`src/rtl/lsu_mem_initiator_pkg.sv`:
```
// Shared constants, FSM encoding and the alignment helper for the load/store initiator.
package lsu_mem_initiator_pkg;

  localparam logic [1:0] SIZE_BYTE  = 2'b00;
  localparam logic [1:0] SIZE_HWORD = 2'b01;
  localparam logic [1:0] SIZE_WORD  = 2'b10;

  typedef enum logic [1:0] {
    ST_IDLE = 2'd0,
    ST_BEAT = 2'd1,
    ST_RESP = 2'd2
  } state_t;

  // Halfwords need addr[0]=0, words (size 10 or 11) need addr[1:0]=0; bytes are always aligned.
  function automatic logic is_misaligned(input logic [1:0] size, input logic [1:0] addr_lo);
    if (size == SIZE_BYTE) begin
      return 1'b0;
    end else if (size == SIZE_HWORD) begin
      return addr_lo[0];
    end else begin
      return |addr_lo;
    end
  endfunction

endpackage

```
`src/rtl/lsu_mem_initiator_if.sv`:
```
// Request/response handshake plus the byte-addressed memory port, bundled for the initiator.
interface lsu_mem_initiator_if;

  logic        req_valid;
  logic        req_ready;
  logic        req_write;
  logic [31:0] req_addr;
  logic [1:0]  req_size;
  logic        req_sign;
  logic [31:0] req_wdata;

  logic        rsp_valid;
  logic        rsp_ready;
  logic [31:0] rsp_rdata;
  logic        rsp_err;

  logic [31:0] mem_addr;
  logic [1:0]  mem_size;
  logic        mem_sign;
  logic [31:0] mem_wdata;
  logic        mem_wen_n;
  logic [31:0] mem_rdata;

  // The initiator itself.
  modport slave (
    input  req_valid, req_write, req_addr, req_size, req_sign, req_wdata,
    input  rsp_ready, mem_rdata,
    output req_ready, rsp_valid, rsp_rdata, rsp_err,
    output mem_addr, mem_size, mem_sign, mem_wdata, mem_wen_n
  );

  // The pipeline and memory surrounding the initiator.
  modport master (
    output req_valid, req_write, req_addr, req_size, req_sign, req_wdata,
    output rsp_ready, mem_rdata,
    input  req_ready, rsp_valid, rsp_rdata, rsp_err,
    input  mem_addr, mem_size, mem_sign, mem_wdata, mem_wen_n
  );

endinterface

```
`src/rtl/lsu_load_assemble.sv`:
```
// Merges one byte beat into the split-load lanes and extends the merged value.
module lsu_load_assemble
  import lsu_mem_initiator_pkg::*;
(
  input  logic [1:0]  size,
  input  logic        sign,
  input  logic [31:0] lanes,
  input  logic [1:0]  idx,
  input  logic [7:0]  byte_in,
  output logic [31:0] merged,
  output logic [31:0] result
);

  // Drop the new byte into lane idx; halfwords extend from bit 15, words pass through.
  always_comb begin
    merged = lanes;
    merged[{idx, 3'b000} +: 8] = byte_in;
    if (size == SIZE_HWORD) begin
      result = {{16{sign & merged[15]}}, merged[15:0]};
    end else begin
      result = merged;
    end
  end

endmodule

```
`src/rtl/lsu_mem_initiator.sv`:
```
// Load/store initiator: one request at a time, aligned accesses in a single memory beat,
// misaligned halfword/word accesses split into byte beats (or rejected).
module lsu_mem_initiator
  import lsu_mem_initiator_pkg::*;
#(
  parameter bit ALLOW_MISALIGNED = 1'b1
) (
  input  logic              CLK,
  input  logic              RST,
  lsu_mem_initiator_if.slave bus
);

  state_t      state, state_n;
  logic        write_q;
  logic [31:0] addr_q;
  logic [1:0]  size_q;
  logic        sign_q;
  logic [31:0] wdata_q;
  logic        split_q;
  logic [1:0]  beat_q;
  logic [1:0]  last_q;
  logic [31:0] lanes_q;
  logic [31:0] rsp_rdata_q;
  logic        rsp_err_q;

  logic        accept;
  logic        mis;
  logic [31:0] merged;
  logic [31:0] assembled;

  assign mis    = is_misaligned(bus.req_size, bus.req_addr[1:0]);
  assign accept = (state == ST_IDLE) && bus.req_valid;

  assign bus.rsp_rdata = rsp_rdata_q;
  assign bus.rsp_err   = rsp_err_q;

  lsu_load_assemble u_assemble (
    .size    (size_q),
    .sign    (sign_q),
    .lanes   (lanes_q),
    .idx     (beat_q),
    .byte_in (bus.mem_rdata[7:0]),
    .merged  (merged),
    .result  (assembled)
  );

  // State register; reset abandons any remaining beats without a response.
  always_ff @(posedge CLK) begin
    if (RST) begin
      state <= ST_IDLE;
    end else begin
      state <= state_n;
    end
  end

  // Next state, handshake outputs and memory port drive; the port idles outside BEAT.
  always_comb begin
    state_n       = state;
    bus.req_ready = 1'b0;
    bus.rsp_valid = 1'b0;
    bus.mem_addr  = 32'd0;
    bus.mem_size  = SIZE_BYTE;
    bus.mem_sign  = 1'b0;
    bus.mem_wdata = 32'd0;
    bus.mem_wen_n = 1'b1;
    case (state)
      ST_IDLE: begin
        bus.req_ready = 1'b1;
        if (bus.req_valid) begin
          state_n = (mis && !ALLOW_MISALIGNED) ? ST_RESP : ST_BEAT;
        end
      end
      ST_BEAT: begin
        bus.mem_wen_n = ~write_q;
        if (split_q) begin
          bus.mem_addr  = addr_q + {30'd0, beat_q};
          bus.mem_wdata = {24'd0, wdata_q[{beat_q, 3'b000} +: 8]};
        end else begin
          bus.mem_addr  = addr_q;
          bus.mem_size  = size_q;
          bus.mem_sign  = sign_q;
          bus.mem_wdata = wdata_q;
        end
        if (beat_q == last_q) begin
          state_n = ST_RESP;
        end
      end
      ST_RESP: begin
        bus.rsp_valid = 1'b1;
        if (bus.rsp_ready) begin
          state_n = ST_IDLE;
        end
      end
      default: state_n = ST_IDLE;
    endcase
  end

  // Request latch, beat counter, lane capture and the held response.
  always_ff @(posedge CLK) begin
    if (RST) begin
      beat_q      <= 2'd0;
      rsp_rdata_q <= 32'd0;
      rsp_err_q   <= 1'b0;
    end else if (accept) begin
      write_q     <= bus.req_write;
      addr_q      <= bus.req_addr;
      size_q      <= bus.req_size;
      sign_q      <= bus.req_sign;
      wdata_q     <= bus.req_wdata;
      split_q     <= mis;
      beat_q      <= 2'd0;
      last_q      <= !mis ? 2'd0 : (bus.req_size == SIZE_HWORD) ? 2'd1 : 2'd3;
      lanes_q     <= 32'd0;
      rsp_rdata_q <= 32'd0;
      rsp_err_q   <= mis && !ALLOW_MISALIGNED;
    end else if (state == ST_BEAT) begin
      beat_q  <= beat_q + 2'd1;
      lanes_q <= merged;
      if (beat_q == last_q) begin
        rsp_rdata_q <= write_q ? 32'd0 : (split_q ? assembled : bus.mem_rdata);
      end
    end
  end

endmodule

```
`src/flat_wrapper.sv`:
```
// flat-port wrapper written by rule: the top's interface ports become plain ports
module lsu_mem_initiator_flat import lsu_mem_initiator_pkg::*;
#(
  parameter bit ALLOW_MISALIGNED = 1'b1
)
  (CLK, RST, bus_req_valid, bus_req_write, bus_req_addr, bus_req_size, bus_req_sign, bus_req_wdata, bus_rsp_ready, bus_mem_rdata, bus_req_ready, bus_rsp_valid, bus_rsp_rdata, bus_rsp_err, bus_mem_addr, bus_mem_size, bus_mem_sign, bus_mem_wdata, bus_mem_wen_n);
  lsu_mem_initiator_if bus_i ();
  input  logic CLK;
  input  logic RST;
  input wire logic [$bits(bus_i.req_valid)-1:0] bus_req_valid;
  input wire logic [$bits(bus_i.req_write)-1:0] bus_req_write;
  input wire logic [$bits(bus_i.req_addr)-1:0] bus_req_addr;
  input wire logic [$bits(bus_i.req_size)-1:0] bus_req_size;
  input wire logic [$bits(bus_i.req_sign)-1:0] bus_req_sign;
  input wire logic [$bits(bus_i.req_wdata)-1:0] bus_req_wdata;
  input wire logic [$bits(bus_i.rsp_ready)-1:0] bus_rsp_ready;
  input wire logic [$bits(bus_i.mem_rdata)-1:0] bus_mem_rdata;
  output wire logic [$bits(bus_i.req_ready)-1:0] bus_req_ready;
  output wire logic [$bits(bus_i.rsp_valid)-1:0] bus_rsp_valid;
  output wire logic [$bits(bus_i.rsp_rdata)-1:0] bus_rsp_rdata;
  output wire logic [$bits(bus_i.rsp_err)-1:0] bus_rsp_err;
  output wire logic [$bits(bus_i.mem_addr)-1:0] bus_mem_addr;
  output wire logic [$bits(bus_i.mem_size)-1:0] bus_mem_size;
  output wire logic [$bits(bus_i.mem_sign)-1:0] bus_mem_sign;
  output wire logic [$bits(bus_i.mem_wdata)-1:0] bus_mem_wdata;
  output wire logic [$bits(bus_i.mem_wen_n)-1:0] bus_mem_wen_n;
  assign bus_i.req_valid = bus_req_valid;
  assign bus_i.req_write = bus_req_write;
  assign bus_i.req_addr = bus_req_addr;
  assign bus_i.req_size = bus_req_size;
  assign bus_i.req_sign = bus_req_sign;
  assign bus_i.req_wdata = bus_req_wdata;
  assign bus_i.rsp_ready = bus_rsp_ready;
  assign bus_i.mem_rdata = bus_mem_rdata;
  assign bus_req_ready = bus_i.req_ready;
  assign bus_rsp_valid = bus_i.rsp_valid;
  assign bus_rsp_rdata = bus_i.rsp_rdata;
  assign bus_rsp_err = bus_i.rsp_err;
  assign bus_mem_addr = bus_i.mem_addr;
  assign bus_mem_size = bus_i.mem_size;
  assign bus_mem_sign = bus_i.mem_sign;
  assign bus_mem_wdata = bus_i.mem_wdata;
  assign bus_mem_wen_n = bus_i.mem_wen_n;
  lsu_mem_initiator #(.ALLOW_MISALIGNED(ALLOW_MISALIGNED)) u_core (.CLK(CLK), .RST(RST), .bus(bus_i));
endmodule
```
`config.mk`:
```
export PLATFORM = asap7
export DESIGN_NAME = lsu_mem_initiator_flat
export DESIGN_NICKNAME = d
export VERILOG_FILES = /design/src/rtl/lsu_mem_initiator_pkg.sv /design/src/rtl/lsu_mem_initiator_if.sv /design/src/rtl/lsu_load_assemble.sv /design/src/rtl/lsu_mem_initiator.sv /design/src/flat_wrapper.sv
export SDC_FILE = /design/constraint.sdc
export NUM_CORES = 1
export LEC_CHECK = 0
export ABC_AREA = 1
export ABC_CLOCK_PERIOD_IN_PS = 530
export BUFFER_PORTS_ARGS = -buffer_cell BUFx2_ASAP7_75t_R
export CELL_PAD_IN_SITES_DETAIL_PLACEMENT = 0
export CELL_PAD_IN_SITES_GLOBAL_PLACEMENT = 1
export CORE_UTILIZATION = 43
export CORNER = TC
export CTS_BUF_LIST = BUFx16f_ASAP7_75t_R
export DETAILED_ROUTE_END_ITERATION = 7
export PLACE_DENSITY = 0.95
export SYNTH_ARGS = -nofsm -noshare
export SYNTH_HDL_FRONTEND = slang
export SYNTH_HIERARCHICAL = 1
export SYNTH_MINIMUM_KEEP_SIZE = 0
export SYNTH_SLANG_ARGS = --single-unit
export TNS_END_PERCENT = 5
```
`constraint.sdc`:
```
# times in ps, capacitances in fF
create_clock -name CLK -period 530 [get_ports CLK]
set_input_delay 26.5 -clock CLK [delete_from_list [all_inputs] [get_ports CLK]]
set_output_delay 26.5 -clock CLK [all_outputs]
set_load 1 [all_outputs]
```
[Word-level counts from Yosys, hierarchy flattened]
Cells that the tools add are included.
Word-level totals
  flip-flop bits (word level): 139
  bits of input ports: 104
  output and inout port bits: 103
  word-level logic and storage cells: 61
Cells by class
  add/subtract/negate cells: 3
  equality and inequality tests: 8
  shifts and indexed selects: 3
  mux-type cells: 23
  bitwise operators: 3
  reduce and logical (&&, ||, !) cells: 10
Operators with widths (number)
  $mux W32: 8
  $add A32 B2 Y32: 1
  $bwmux W32: 1
  $shift A8 B7 Y32 const A: 1
  $shiftx A32 B6 Y8: 1
  $shiftx A8 B7 Y32: 1
  $mux W2: 6
  $mux W1: 7
  $neg A5 Y7: 1
  $eq A2 B1 Y1 const B: 3
  $pmux W2 S3: 1
  $reduce_and A2 Y1: 3
  $logic_not A2 Y1: 2
  $ne A2 B2 Y1 const B: 2
  $reduce_or A2 Y1: 2
  $reduce_and A3 Y1: 1
  $add A2 B1 Y2 const B: 1
  $eq A2 B2 Y1: 1
  $eq A2 B2 Y1 const B: 1
  $ne A2 B1 Y1 const B: 1
  $not A1 Y1: 2
  $reduce_bool A2 Y1: 1
  $and A1 B1 Y1: 1
  $logic_and A1 B1 Y1: 1

[Longest topological paths before layout]
Gate-level depths: netlist of run 1.
  word-level depth: 7
  gate-level depth with buffers: 14
  depth with buffers taken out: 10

[Hierarchy]
The synthesis of run 1 kept the hierarchy.
By module, submodules not included
  lsu_mem_initiator: instances 1, cells each 894, area an instance 107.294 um^2, seq. area each 40.532 um^2
  lsu_load_assemble: instances 1, cells each 175, area an instance 16.505 um^2, seq. area each 0.000 um^2

[Worst setup path before layout of run 1]
OpenSTA, ideal clock, no wires.
  path kind: register to register
  start: register u_core.beat_q[0]
  end: register u_core.rsp_rdata_q[0], in the netlist u_core/bus.rsp_rdata[0]
  setup time: 21.0 ps
  arrival time: 377.0 ps
  required time: 509.0 ps
  slack: 132.0 ps
  stages on the path, launching flop included: 14
  buffers on the path: 5
  period minus slack after synthesis: 398.0 ps
  cells stage by stage: DFFHQNx1 > BUFx2 > INVx1 > BUFx2 > INVx4 > BUFx12f > NAND2x2 > BUFx3 > AO21x1 > BUFx2 > OA21x2 > OAI21x1 > AO21x1 > AOI21x1
On the way
  word-level cells in the longest chain between the ends: 6
  elaborated cells on any way between the ends: 9
  those cells by class: add/sub (1); eq/ne (1); shift (2); mux (4); reduce/logical (1)
Ends and longest elaborated chain
  from (decl): line lsu_mem_initiator.sv:20  | logic [1:0] beat_q;
  from (signal assigned): line lsu_mem_initiator.sv:117  | beat_q <= beat_q + 2'd1;
  $neg A5 Y7 *: line lsu_load_assemble.sv:17  | merged[{idx, 3'b000} +: 8] = byte_in;
  $shiftx A8 B7 Y32 / $shift A8 B7 Y32 (equally long branches): line lsu_load_assemble.sv:17
  $bwmux W32 *: line lsu_load_assemble.sv:17
  net u_core.merged[0]: line lsu_mem_initiator.sv:28  | logic [31:0] merged;
  $mux W32 *: line lsu_load_assemble.sv:18  | if (size == SIZE_HWORD) begin
  net u_core.assembled[0]: line lsu_mem_initiator.sv:29  | logic [31:0] assembled;
  $mux W32 * (2 in a row): line lsu_mem_initiator.sv:120  | rsp_rdata_q <= write_q ? 32'd0 : (split_q ? assembled : bus.mem_rdata);
  to (signal assigned): line lsu_mem_initiator.sv:120
  to (decl): line lsu_mem_initiator.sv:23  | logic [31:0] rsp_rdata_q;
Mark *: on every way through the listed nets, which the timed path passes. The rest lies on a longest branch.
A chain may end at the register's enable or synchronous reset.

[Final worst setup path of run 1]
  start: register u_core.beat_q[1]
  end: output port bus_mem_addr[31]
On the way
  word-level cells in the longest chain between the ends: 3
Ends and longest elaborated chain
  $add A32 B2 Y32: line lsu_mem_initiator.sv:76  | bus.mem_addr = addr_q + {30'd0, beat_q};
  $mux W32: line lsu_mem_initiator.sv:75  | if (split_q) begin
  $mux W32: line lsu_mem_initiator.sv:66  | case (state)
  to (decl): line flat_wrapper.sv:22  | output wire logic [$bits(bus_i.mem_addr)-1:0] bus_mem_addr;
No other way between the ends.

==> results of run 1 <==
-- registers in the layout, summed over array words and instances (netlist names) --
register,flops
u_core/sign_q,1
u_core/last_q,2
u_core/lanes_q,32
u_core/beat_q,2
u_core/bus.rsp_rdata,32
u_core/write_q,1
u_core/size_q,2
u_core/wdata_q,32
u_core/split_q,1
u_core/addr_q,32
u_core/state,2
-- cells in the mapped netlist, drive strengths merged --
master,instances,area (sq um)
AO21,184,16.2
NOR2,172,15.3
OA21,64,6.53
OAI21,37,4.32
AND4,2,0.204
OA211,2,0.233
AOI211,1,0.175
AOI21,34,3.97
NOR3,4,0.773
DFFHQN,139,40.5
OR4,2,0.204
FA,1,0.204
AND3,52,4.55
AO32,32,3.73
NAND3,11,1.90
INV,132,5.95
BUF,85,7.73
AND2,26,2.33
TIELO,1,0.0437
XOR2,3,0.481
NAND2,81,8.08
OR3,2,0.175
OR2,2,0.175
-- layout make-up --
type / count / area share (%)
timing repair buffer: 285 / 14.3
inverter: 132 / 4.00
tie: 1 / 0.0293
clock buffer: 17 / 3.66
multi-input combinational: 712 / 46.7
sequential: 139 / 27.2
clock inverter: 15 / 1.74
tap: 124 / 2.43
-- power by group --
part | total [W] | internal [W] | switching, W
Clock | 0.000417 | 0.000241 | 0.000176
Sequential | 0.000470 | 0.000405 | 0.0000645
Combinational | 0.000366 | 0.000180 | 0.000186
Total | 0.00125 | 0.000826 | 0.000427
-- kinds of logic (layout without fill, tap and decap cells) --
group                      after synthesis  after routing  synth area share [%]
and+or+nand+nor                        354            354                  27.2
adders and majority gates                1              1                 0.165
xor gates and xnor gates                 3              3                 0.389
other                                    1              1                0.0353
buffers and inverters                  217            449                  11.0
DFF                                    139            139                  32.7
AOI/OAI and AO/OA                      354            354                  28.4
-- per-stage QoR --
stage / instances / setup slack [ps] / area (sq um) / total power, W / utilization (%)
floorplan: 1069 / 132 / 124 / 0.000778 / -
finish: 1425 / 69.2 / 149 / 0.00125 / 52.7
detailed placement: 1326 / 123 / 136 / 0.000834 / 48.0
global placement: 1326 / 127 / 136 / 0.000831 / 48.0
global route: 1425 / 49.8 / 149 / 0.00129 / 52.7
CTS: 1423 / 71.0 / 149 / 0.00125 / 52.5
-- path summary, 6_finish.rpt --
check | startpoint | slack, ps | to
worst max-delay path | u_core/beat_q[1] | 69 | bus_mem_addr[31]
worst min-delay path | bus_req_addr[24] | 3 | u_core/addr_q[24]
worst max register to register | u_core/state[1] | 109 | u_core/addr_q[19]
worst min register to register | u_core/bus.rsp_rdata[0] | 53 | u_core/bus.rsp_rdata[0]
-- metal layers --
metal	routed length [um]	global-route usage, %	up-vias	part of all wire [%]
M1	-	-	3931	-
M2	1140	22.6	5165	40
M3	1330	18.5	664	46
M4	311	3.30	112	11
M5	98	2.61	0	3.4
M6	0	0	0	0
M7	0	0	-	0
-- worst register-to-register path, stage delays in order, from the launching register on --
cell and delay (ps):
DFFHQNx1 64, AND2x4 32, NAND2x2 15, INVx3 25
NAND2x2 68, INVx5 67, BUFx24 61, NOR2x1 55
AO21x1 21
-- repair_timing --
item                                   in CTS  in global routing
setup buffers                               0                  0
hold buffers                               65                  1
endpoints found under the hold margin      61                  1
setup endpoints to repair                   0                  0
==> results.toml, run 1 <==
[run_status]
status = "finished clean"

[setup_path]
crit_arrival_ps = 434
cp-start-kind = "register"
critPathMaxStageDelay_ps = 61
path_cells = "INVx2, FAx1, NOR2x2, NAND2x1, NOR2x1, NAND3x1, NOR2x1, NAND2x1, AOI21x1, BUFx2"
crit_slowest_cell = "FAx1"
criticalPathCategory = "register to output port"
crit_fanout = 13
critPathTopFamily = "simple AND/OR/NAND/NOR gates"
crit_buf_inv = 2
r2r_cells = 8
cp-end-kind = "output port"
worst-path-stages = 10
required_ps = 503

[logic_synthesis]
synth_fp_nets = 1174
postSynthCellCount = 1069
ys_ff_latch = 139
yosys.cell_types.count = 37
yosysWarnings = 34
seq_area_frac_synth_pct = 32.7
syn_area_sq_um = 124
synth_area_per_cell_sq_um = 0.116

[die]
die-area_sq_um = 360
coreArea_sq_um = 283
die_h_um = 19.0
initial_core_util_pct = 43.8
boundaryPins = 207
die_w_um = 19.0
rows = 62

[timing]
rsz0062_at_grt = "no"
fmax_ghz = 2.17
holdWs_ps = 2.59
fin_skew_ps = 5.69
hold_viol = 0
min_period_ps = 461
drv_slew = 0
setup_tns_ps = 0
setup_viol = 0
tightest_slew_ps = 254
slew_headroom_pct = 20.6
fin_crit_sh_pct = 86.9

[power]
p_leak_nw = 135
irDropWorstVdd_mv = 3.57
power.density_nw_per_um2 = 8410

[finish]
antenna_cells = 0
drive_gt1_share_pct = 34.9
multiInputGateArea_sq_um = 69.5
syn2layout_area_growth_pct = 20.4
final_cell_mix = "BUFx2 (271), AO21x1 (174), NOR2x1 (168), DFFHQNx1 (139), INVx1 (125)"
seqCellArea_sq_um = 40.5
layout.nets = 1393
fill_cells = 1463
layout_commonest_cell = "BUFx2"

[hold_path]
whs_path_depth = 3
hold_path_class = "input pin to register"

[placement]
io_buffers = 205
gp_congestion = 0.558
hpwlAfterDp_um = 2060

[clocking]
cts_max_level = 4
cts_buffers = 17
root_buffer = "BUFx16f"
cts_tree = "done"
cts.repair.resized = 0
clock_latency_ps = 61
cts.sinks = 139
clk_pin_slew_worst_paths_ps = 13
cts_buffer_depth = 2

[flow_run]
cap_violations = 0

[detailed_routing]
drtPass1Iterations = 4
routedWlPerCell_um = 2.02
dr.first_iter.drc_count = 196
vias = 9872
wl_um = 2880
vias_per_cell = 6.93
ant_nets = 0
drc = 0

[global_route]
grt_pass1_wl_um = 4510
overflow = 0
grt_usage_pct = 9.63
grt_pass1_vias = 9105
grt_max_degree = 100
Power figures use the tool's default switching activity.
==> run 2, diff against run 1 <==
--- a/config.mk
+++ b/config.mk
@@ -17,7 +17,5 @@
 export PLACE_DENSITY = 0.95
 export SYNTH_ARGS = -nofsm -noshare
 export SYNTH_HDL_FRONTEND = slang
-export SYNTH_HIERARCHICAL = 1
-export SYNTH_MINIMUM_KEEP_SIZE = 0
 export SYNTH_SLANG_ARGS = --single-unit
 export TNS_END_PERCENT = 5
==> results.toml, run 2 <==
[run_status]
status = "finished clean"

[logic_synthesis]
yosysWarnings = 1
synth_ff_type = "DFFHQNx1"
synth_compound_area_share_pct = 24.2
syn_area_sq_um = 119
postSynthCellCount = 1020
synth_fp_nets = 1125
yosysTopAreaCellShare_pct = 34.0
ys_ff_latch = 139
synth_area_per_cell_sq_um = 0.117
synth_common_cells = "NAND2x1 (154), DFFHQNx1 (139), AO21x1 (113)"
synth_comb_area_leader = "simple AND/OR/NAND/NOR gates"
seq_area_frac_synth_pct = 34.0
async_reset_ff_share_pct = 0
synth_area_leaders = "DFFHQNx1 (34%), NAND2x1 (11%), AO21x1 (8.3%)"
yosysTopAreaCell = "DFFHQNx1"
synth_xor_area_share_pct = 0.269
synthSimpleGateAreaFrac_pct = 32.6
yosys.cell_types.count = 33
synth.most_common_cell = "NAND2x1"
yosys.area_share.adder_pct = 0.171

[global_route]
use_m4_pct = 3.93
grt_pass1_vias = 8955
grt_max_degree = 69
overflow = 0
grt_pass1_wl_um = 4390
grt_usage_pct = 9.85
m2_usage_pct = 21.1
grt-busiest-layer = "M2"
grt_use_m3_pct = 20.7

[clocking]
root_buffer = "BUFx16f"
clock_latency_ps = 60
cts_buffers = 17
clk_pin_slew_worst_paths_ps = 12
cts_buffer_depth = 2
cts_max_level = 4
cts.repair.resized = 0
cts_tree = "done"
cts.sinks = 139

[timing]
min_period_ps = 496
rsz0062_at_grt = "no"
drv_slew = 0
holdWs_ps = 2.09
setup_viol = 0
fin_crit_sh_pct = 93.5
fmax_ghz = 2.02
tightest_slew_ps = 239
hold_viol = 0
slew_headroom_pct = 25.3
fin_skew_ps = 5.67
setup_tns_ps = 0

[detailed_routing]
vias = 9308
wl_m2_um = 1050
drc = 0
wl_um = 2820
ant_nets = 0
m4_length_um = 286
drtPass1Iterations = 4
m3WireLength_um = 1400
dr.first_iter.drc_count = 160
routedWlPerCell_um = 2.05
vias_per_cell = 6.77

[setup_path]
criticalPathCategory = "register to output port"
required_ps = 503
cp-start-kind = "register"
crit_fanout = 12
crit_arrival_ps = 469
cp-end-kind = "output port"

[die]
boundaryPins = 207
die-area_sq_um = 348
die_w_um = 18.6
rows = 61
initial_core_util_pct = 43.6
coreArea_sq_um = 273
die_h_um = 18.6

[finish]
design_area_sq_um = 145
layout.nets = 1346
layout_commonest_cell = "BUFx2"
final_util_pct = 53.0
syn2layout_area_growth_pct = 21.5
antenna_cells = 0
drive_gt1_share_pct = 30.0
final_cell_mix = "BUFx2 (261), NAND2x1 (154), DFFHQNx1 (138), AO21x1 (113), NOR2x1 (106)"

[flow_run]
cap_violations = 0

[hold_path]
hold_path_class = "input pin to register"

[power]
irDropWorstVdd_mv = 5.46
power.density_nw_per_um2 = 10000
p_leak_nw = 129

[placement]
io_buffers = 205
gp_congestion = 0.566
hpwlAfterDp_um = 2050
placed_cell_area_sq_um = 133
==> run 2: cell types whose count changed in the layout (fill, tap and decap cells not counted), sizes merged, moves of 32 or more <==
cell | previous run | this run
AO32 | 32 | 0
AO21 | 184 | 113
NAND2 | 81 | 158
OA21 | 64 | 23
NOR2 | 172 | 110
AND3 | 52 | 100
==> run 2: where the power goes <==
part / switching [W] / internal (W)
registers: 0.0000718 / 0.000453
logic: 0.000295 / 0.000207
clock network: 0.000149 / 0.000275
==> run 2: final cells by class <==
cell class                      instances  area (sq um)
Clock inverter                         10         0.671
Tie cell                                1        0.0437
Clock buffer                           21          6.74
Tap cell                              122          3.56
Multi-Input combinational cell        701          68.1
Sequential cell                       139          40.5
Timing Repair Buffer                  273          20.1
Inverter                              108          4.88
Fill cell                            1448           128
==> run 2: critical path, cell delays in order (launching register included) <==
cell      delay, ps
DFFHQNx1         91
INVx4            35
FAx1             40
NOR2x1           38
NAND2x1          32
NOR2x1           25
NAND2x1          39
NOR2x1           34
NAND2x1          25
AND3x1           28
BUFx2            20
==> run 2: final timing paths <==
check	start	end	slack (ps)	cells after the start
min reg2reg	u_core.lanes_q[10]	u_core.lanes_q[10]	51	1
max reg2reg	u_core.state[1]	u_core.lanes_q[23]	117	6
max	u_core.beat_q[1]	bus_mem_addr[15]	34	10
min	bus_req_addr[7]	u_core.addr_q[7]	2	3
==> run 2: cells by family (layout without fill, tap and decap cells) <==
family / count (synthesis) / after routing
AO/OA/AOI/OAI: 271 / 271
XOR/XNOR: 2 / 2
adder cells (fa/ha/maj): 1 / 1
buffers and inverters: 179 / 412
flip-flops: 139 / 139
other: 1 / 1
AND/OR/NAND/NOR: 427 / 427
==> run 2: metal layers <==
| metal | share of wire, % | vias to the layer above |
|---|---|---|
| M7 | 0 | - |
| M6 | 0 | 0 |
| M5 | 3.1 | 0 |
| M4 | 10 | 129 |
| M3 | 50 | 546 |
| M2 | 37 | 4854 |
| M1 | - | 3779 |
==> run 2: timing repair <==
item                      in CTS  in global routing
hold buffers                  55                  1
setup buffers                  0                  0
hold endpoints to repair      53                  1
==> run 2: per-stage QoR <==
step                power [W]  std cells  setup slack (ps)
global route          0.00150       1375              15.1
CTS                   0.00146       1374              35.4
finish                0.00145       1375              34.3
global placement      0.00102       1288               113
floorplan            0.000949       1020               162
detailed placement    0.00103       1288               103
==> run 3, diff against run 2 <==
--- a/config.mk
+++ b/config.mk
@@ -15,6 +15,7 @@
 export CTS_BUF_LIST = BUFx16f_ASAP7_75t_R
 export DETAILED_ROUTE_END_ITERATION = 7
 export PLACE_DENSITY = 0.95
+export RECOVER_POWER = 100
 export SYNTH_ARGS = -nofsm -noshare
 export SYNTH_HDL_FRONTEND = slang
 export SYNTH_SLANG_ARGS = --single-unit
==> results.toml, run 3 (same netlist as run 2, synthesis figures left out) <==
[timing]
fmax_ghz = 1.98
fin_skew_ps = 6.07
tightest_slew_ps = 458
min_period_ps = 506
setup_viol = 0
rsz0062_at_grt = "no"
fin_crit_sh_pct = 95.5
slew_headroom_pct = -43.0
setup_tns_ps = 0
hold_viol = 0
drv_slew = 60

[power]
irDropWorstVdd_mv = 5.46
p_leak_nw = 128
power.density_nw_per_um2 = 10100

[finish]
syn2layout_area_growth_pct = 21.2
drive_gt1_share_pct = 29.5
antenna_cells = 0
layout_commonest_cell = "BUFx2"
final_util_pct = 52.8
layout.nets = 1346
final_cell_mix = "BUFx2 (263), NAND2x1 (155), DFFHQNx1 (138), AO21x1 (113), NOR2x1 (108)"

[die]
die_w_um = 18.6
die_h_um = 18.6
coreArea_sq_um = 273
boundaryPins = 207
rows = 61
die-area_sq_um = 348
initial_core_util_pct = 43.6

[setup_path]
path_cells = "INVx4, FAx1, NOR2x1, NAND3x1, NOR2x1, NAND2x1, NOR2x1, AND2x2, NOR2x1, BUFx2"
cp-end-kind = "output port"
crit_arrival_ps = 480
crit_top_cell = "NOR2x1"
crit_buf_inv = 2
r2r_cells = 7
startpoint = "u_core.beat_q[1]"
required_ps = 503
criticalPathCategory = "register to output port"
critPathMaxStageDelay_ps = 91
critPathTopFamily = "simple AND/OR/NAND/NOR gates"
reg2reg_to = "u_core.bus.rsp_rdata[4]"
r2r_start = "u_core.beat_q[0]"
crit_fanout = 12
cp-start-kind = "register"
reg2reg_slack_ps = 31
crit_slowest_cell = "DFFHQNx1"

[clocking]
clock_latency_ps = 61
cts_max_level = 4
cts_buffer_depth = 2
post-cts-setup-buffers = 0
root_buffer = "BUFx16f"
cts_hold_buf = 55
cts_tree = "done"
clk_pin_slew_worst_paths_ps = 12
cts.repair.resized = 0
cts_buffers = 17
cts.sinks = 139

[detailed_routing]
wl_um = 2820
ant_nets = 0
vias_per_cell = 6.79
drc = 0
routedWlPerCell_um = 2.05
drtPass1Iterations = 4
vias = 9338
dr.first_iter.drc_count = 149

[hold_path]
whs_path_depth = 3
hold_path_class = "input pin to register"
min_from = "bus_req_addr[7]"
min_to = "u_core.addr_q[7]"

[placement]
io_buffers = 205
hpwlAfterDp_um = 2050
gp_congestion = 0.566

[run_status]
violations = "capacitance limit, slew limit"
status = "finished with violations"

[global_route]
grt_usage_pct = 9.85
overflow = 0
grt_pass1_wl_um = 4390
grt_pass1_vias = 8955
grt_max_degree = 69

[flow_run]
cap_violations = 1
[run 3: per-layer routing]
metal / up-vias / track usage [%] / routed length [um]
M1: 3780 / - / -
M6: 0 / 0 / 0
M2: 4869 / 21.1 / 1040
M5: 0 / 2.30 / 87
M4: 130 / 3.93 / 296
M7: - / 0 / 0
M3: 559 / 20.7 / 1400
[run 3: stage by stage]
step	cells	power, W	area [sq um]	setup WS, ps	hold WS, ps
2_1_floorplan	1020	0.000949	119	162	21.2
3_3_place_gp	1288	0.00102	133	113	48.4
3_5_place_dp	1288	0.00103	133	103	47.6
4_1_cts	1374	0.00146	145	35.4	0.0750
5_1_grt	1375	0.00150	144	8.47	0.231
6_report	1375	0.00145	144	24.0	1.49
[run 3: cell type report]
cell class | instances | area, sq um
flip-flops and latches | 139 | 40.5
inverters | 108 | 4.86
fillers | 1451 | 129
clock buffers | 21 | 6.74
tie cells | 1 | 0.0437
clock inverters | 10 | 0.671
well taps | 122 | 3.56
repair buffers | 273 | 20.0
multi-input cells | 701 | 67.8
[run 3: tightest hold or removal path, stage by stage]
cell,delay [ps]
BUFx2,15
AND3x1,15
AO21x1,17
[run 3: power breakdown]
part / switching (W) / internal, W / leakage (nW) / total, W
Sequential: 0.0000717 / 0.000453 / 31.4 / 0.000525
Combinational: 0.000293 / 0.000209 / 85.5 / 0.000502
Clock: 0.000149 / 0.000275 / 11.4 / 0.000424
[run 3: how the worst max path moves through the flow]
stage                                to  slack [ps]  cells after the start
2_1_floorplan          bus_mem_addr[15]         162                     11
3_3_place_gp           bus_mem_addr[15]         113                     10
3_5_place_dp           bus_mem_addr[15]         103                     10
4_1_cts                bus_mem_addr[15]          35                     10
5_1_grt        u_core.bus.rsp_rdata[10]           8                      7
6_report               bus_mem_addr[27]          24                     10
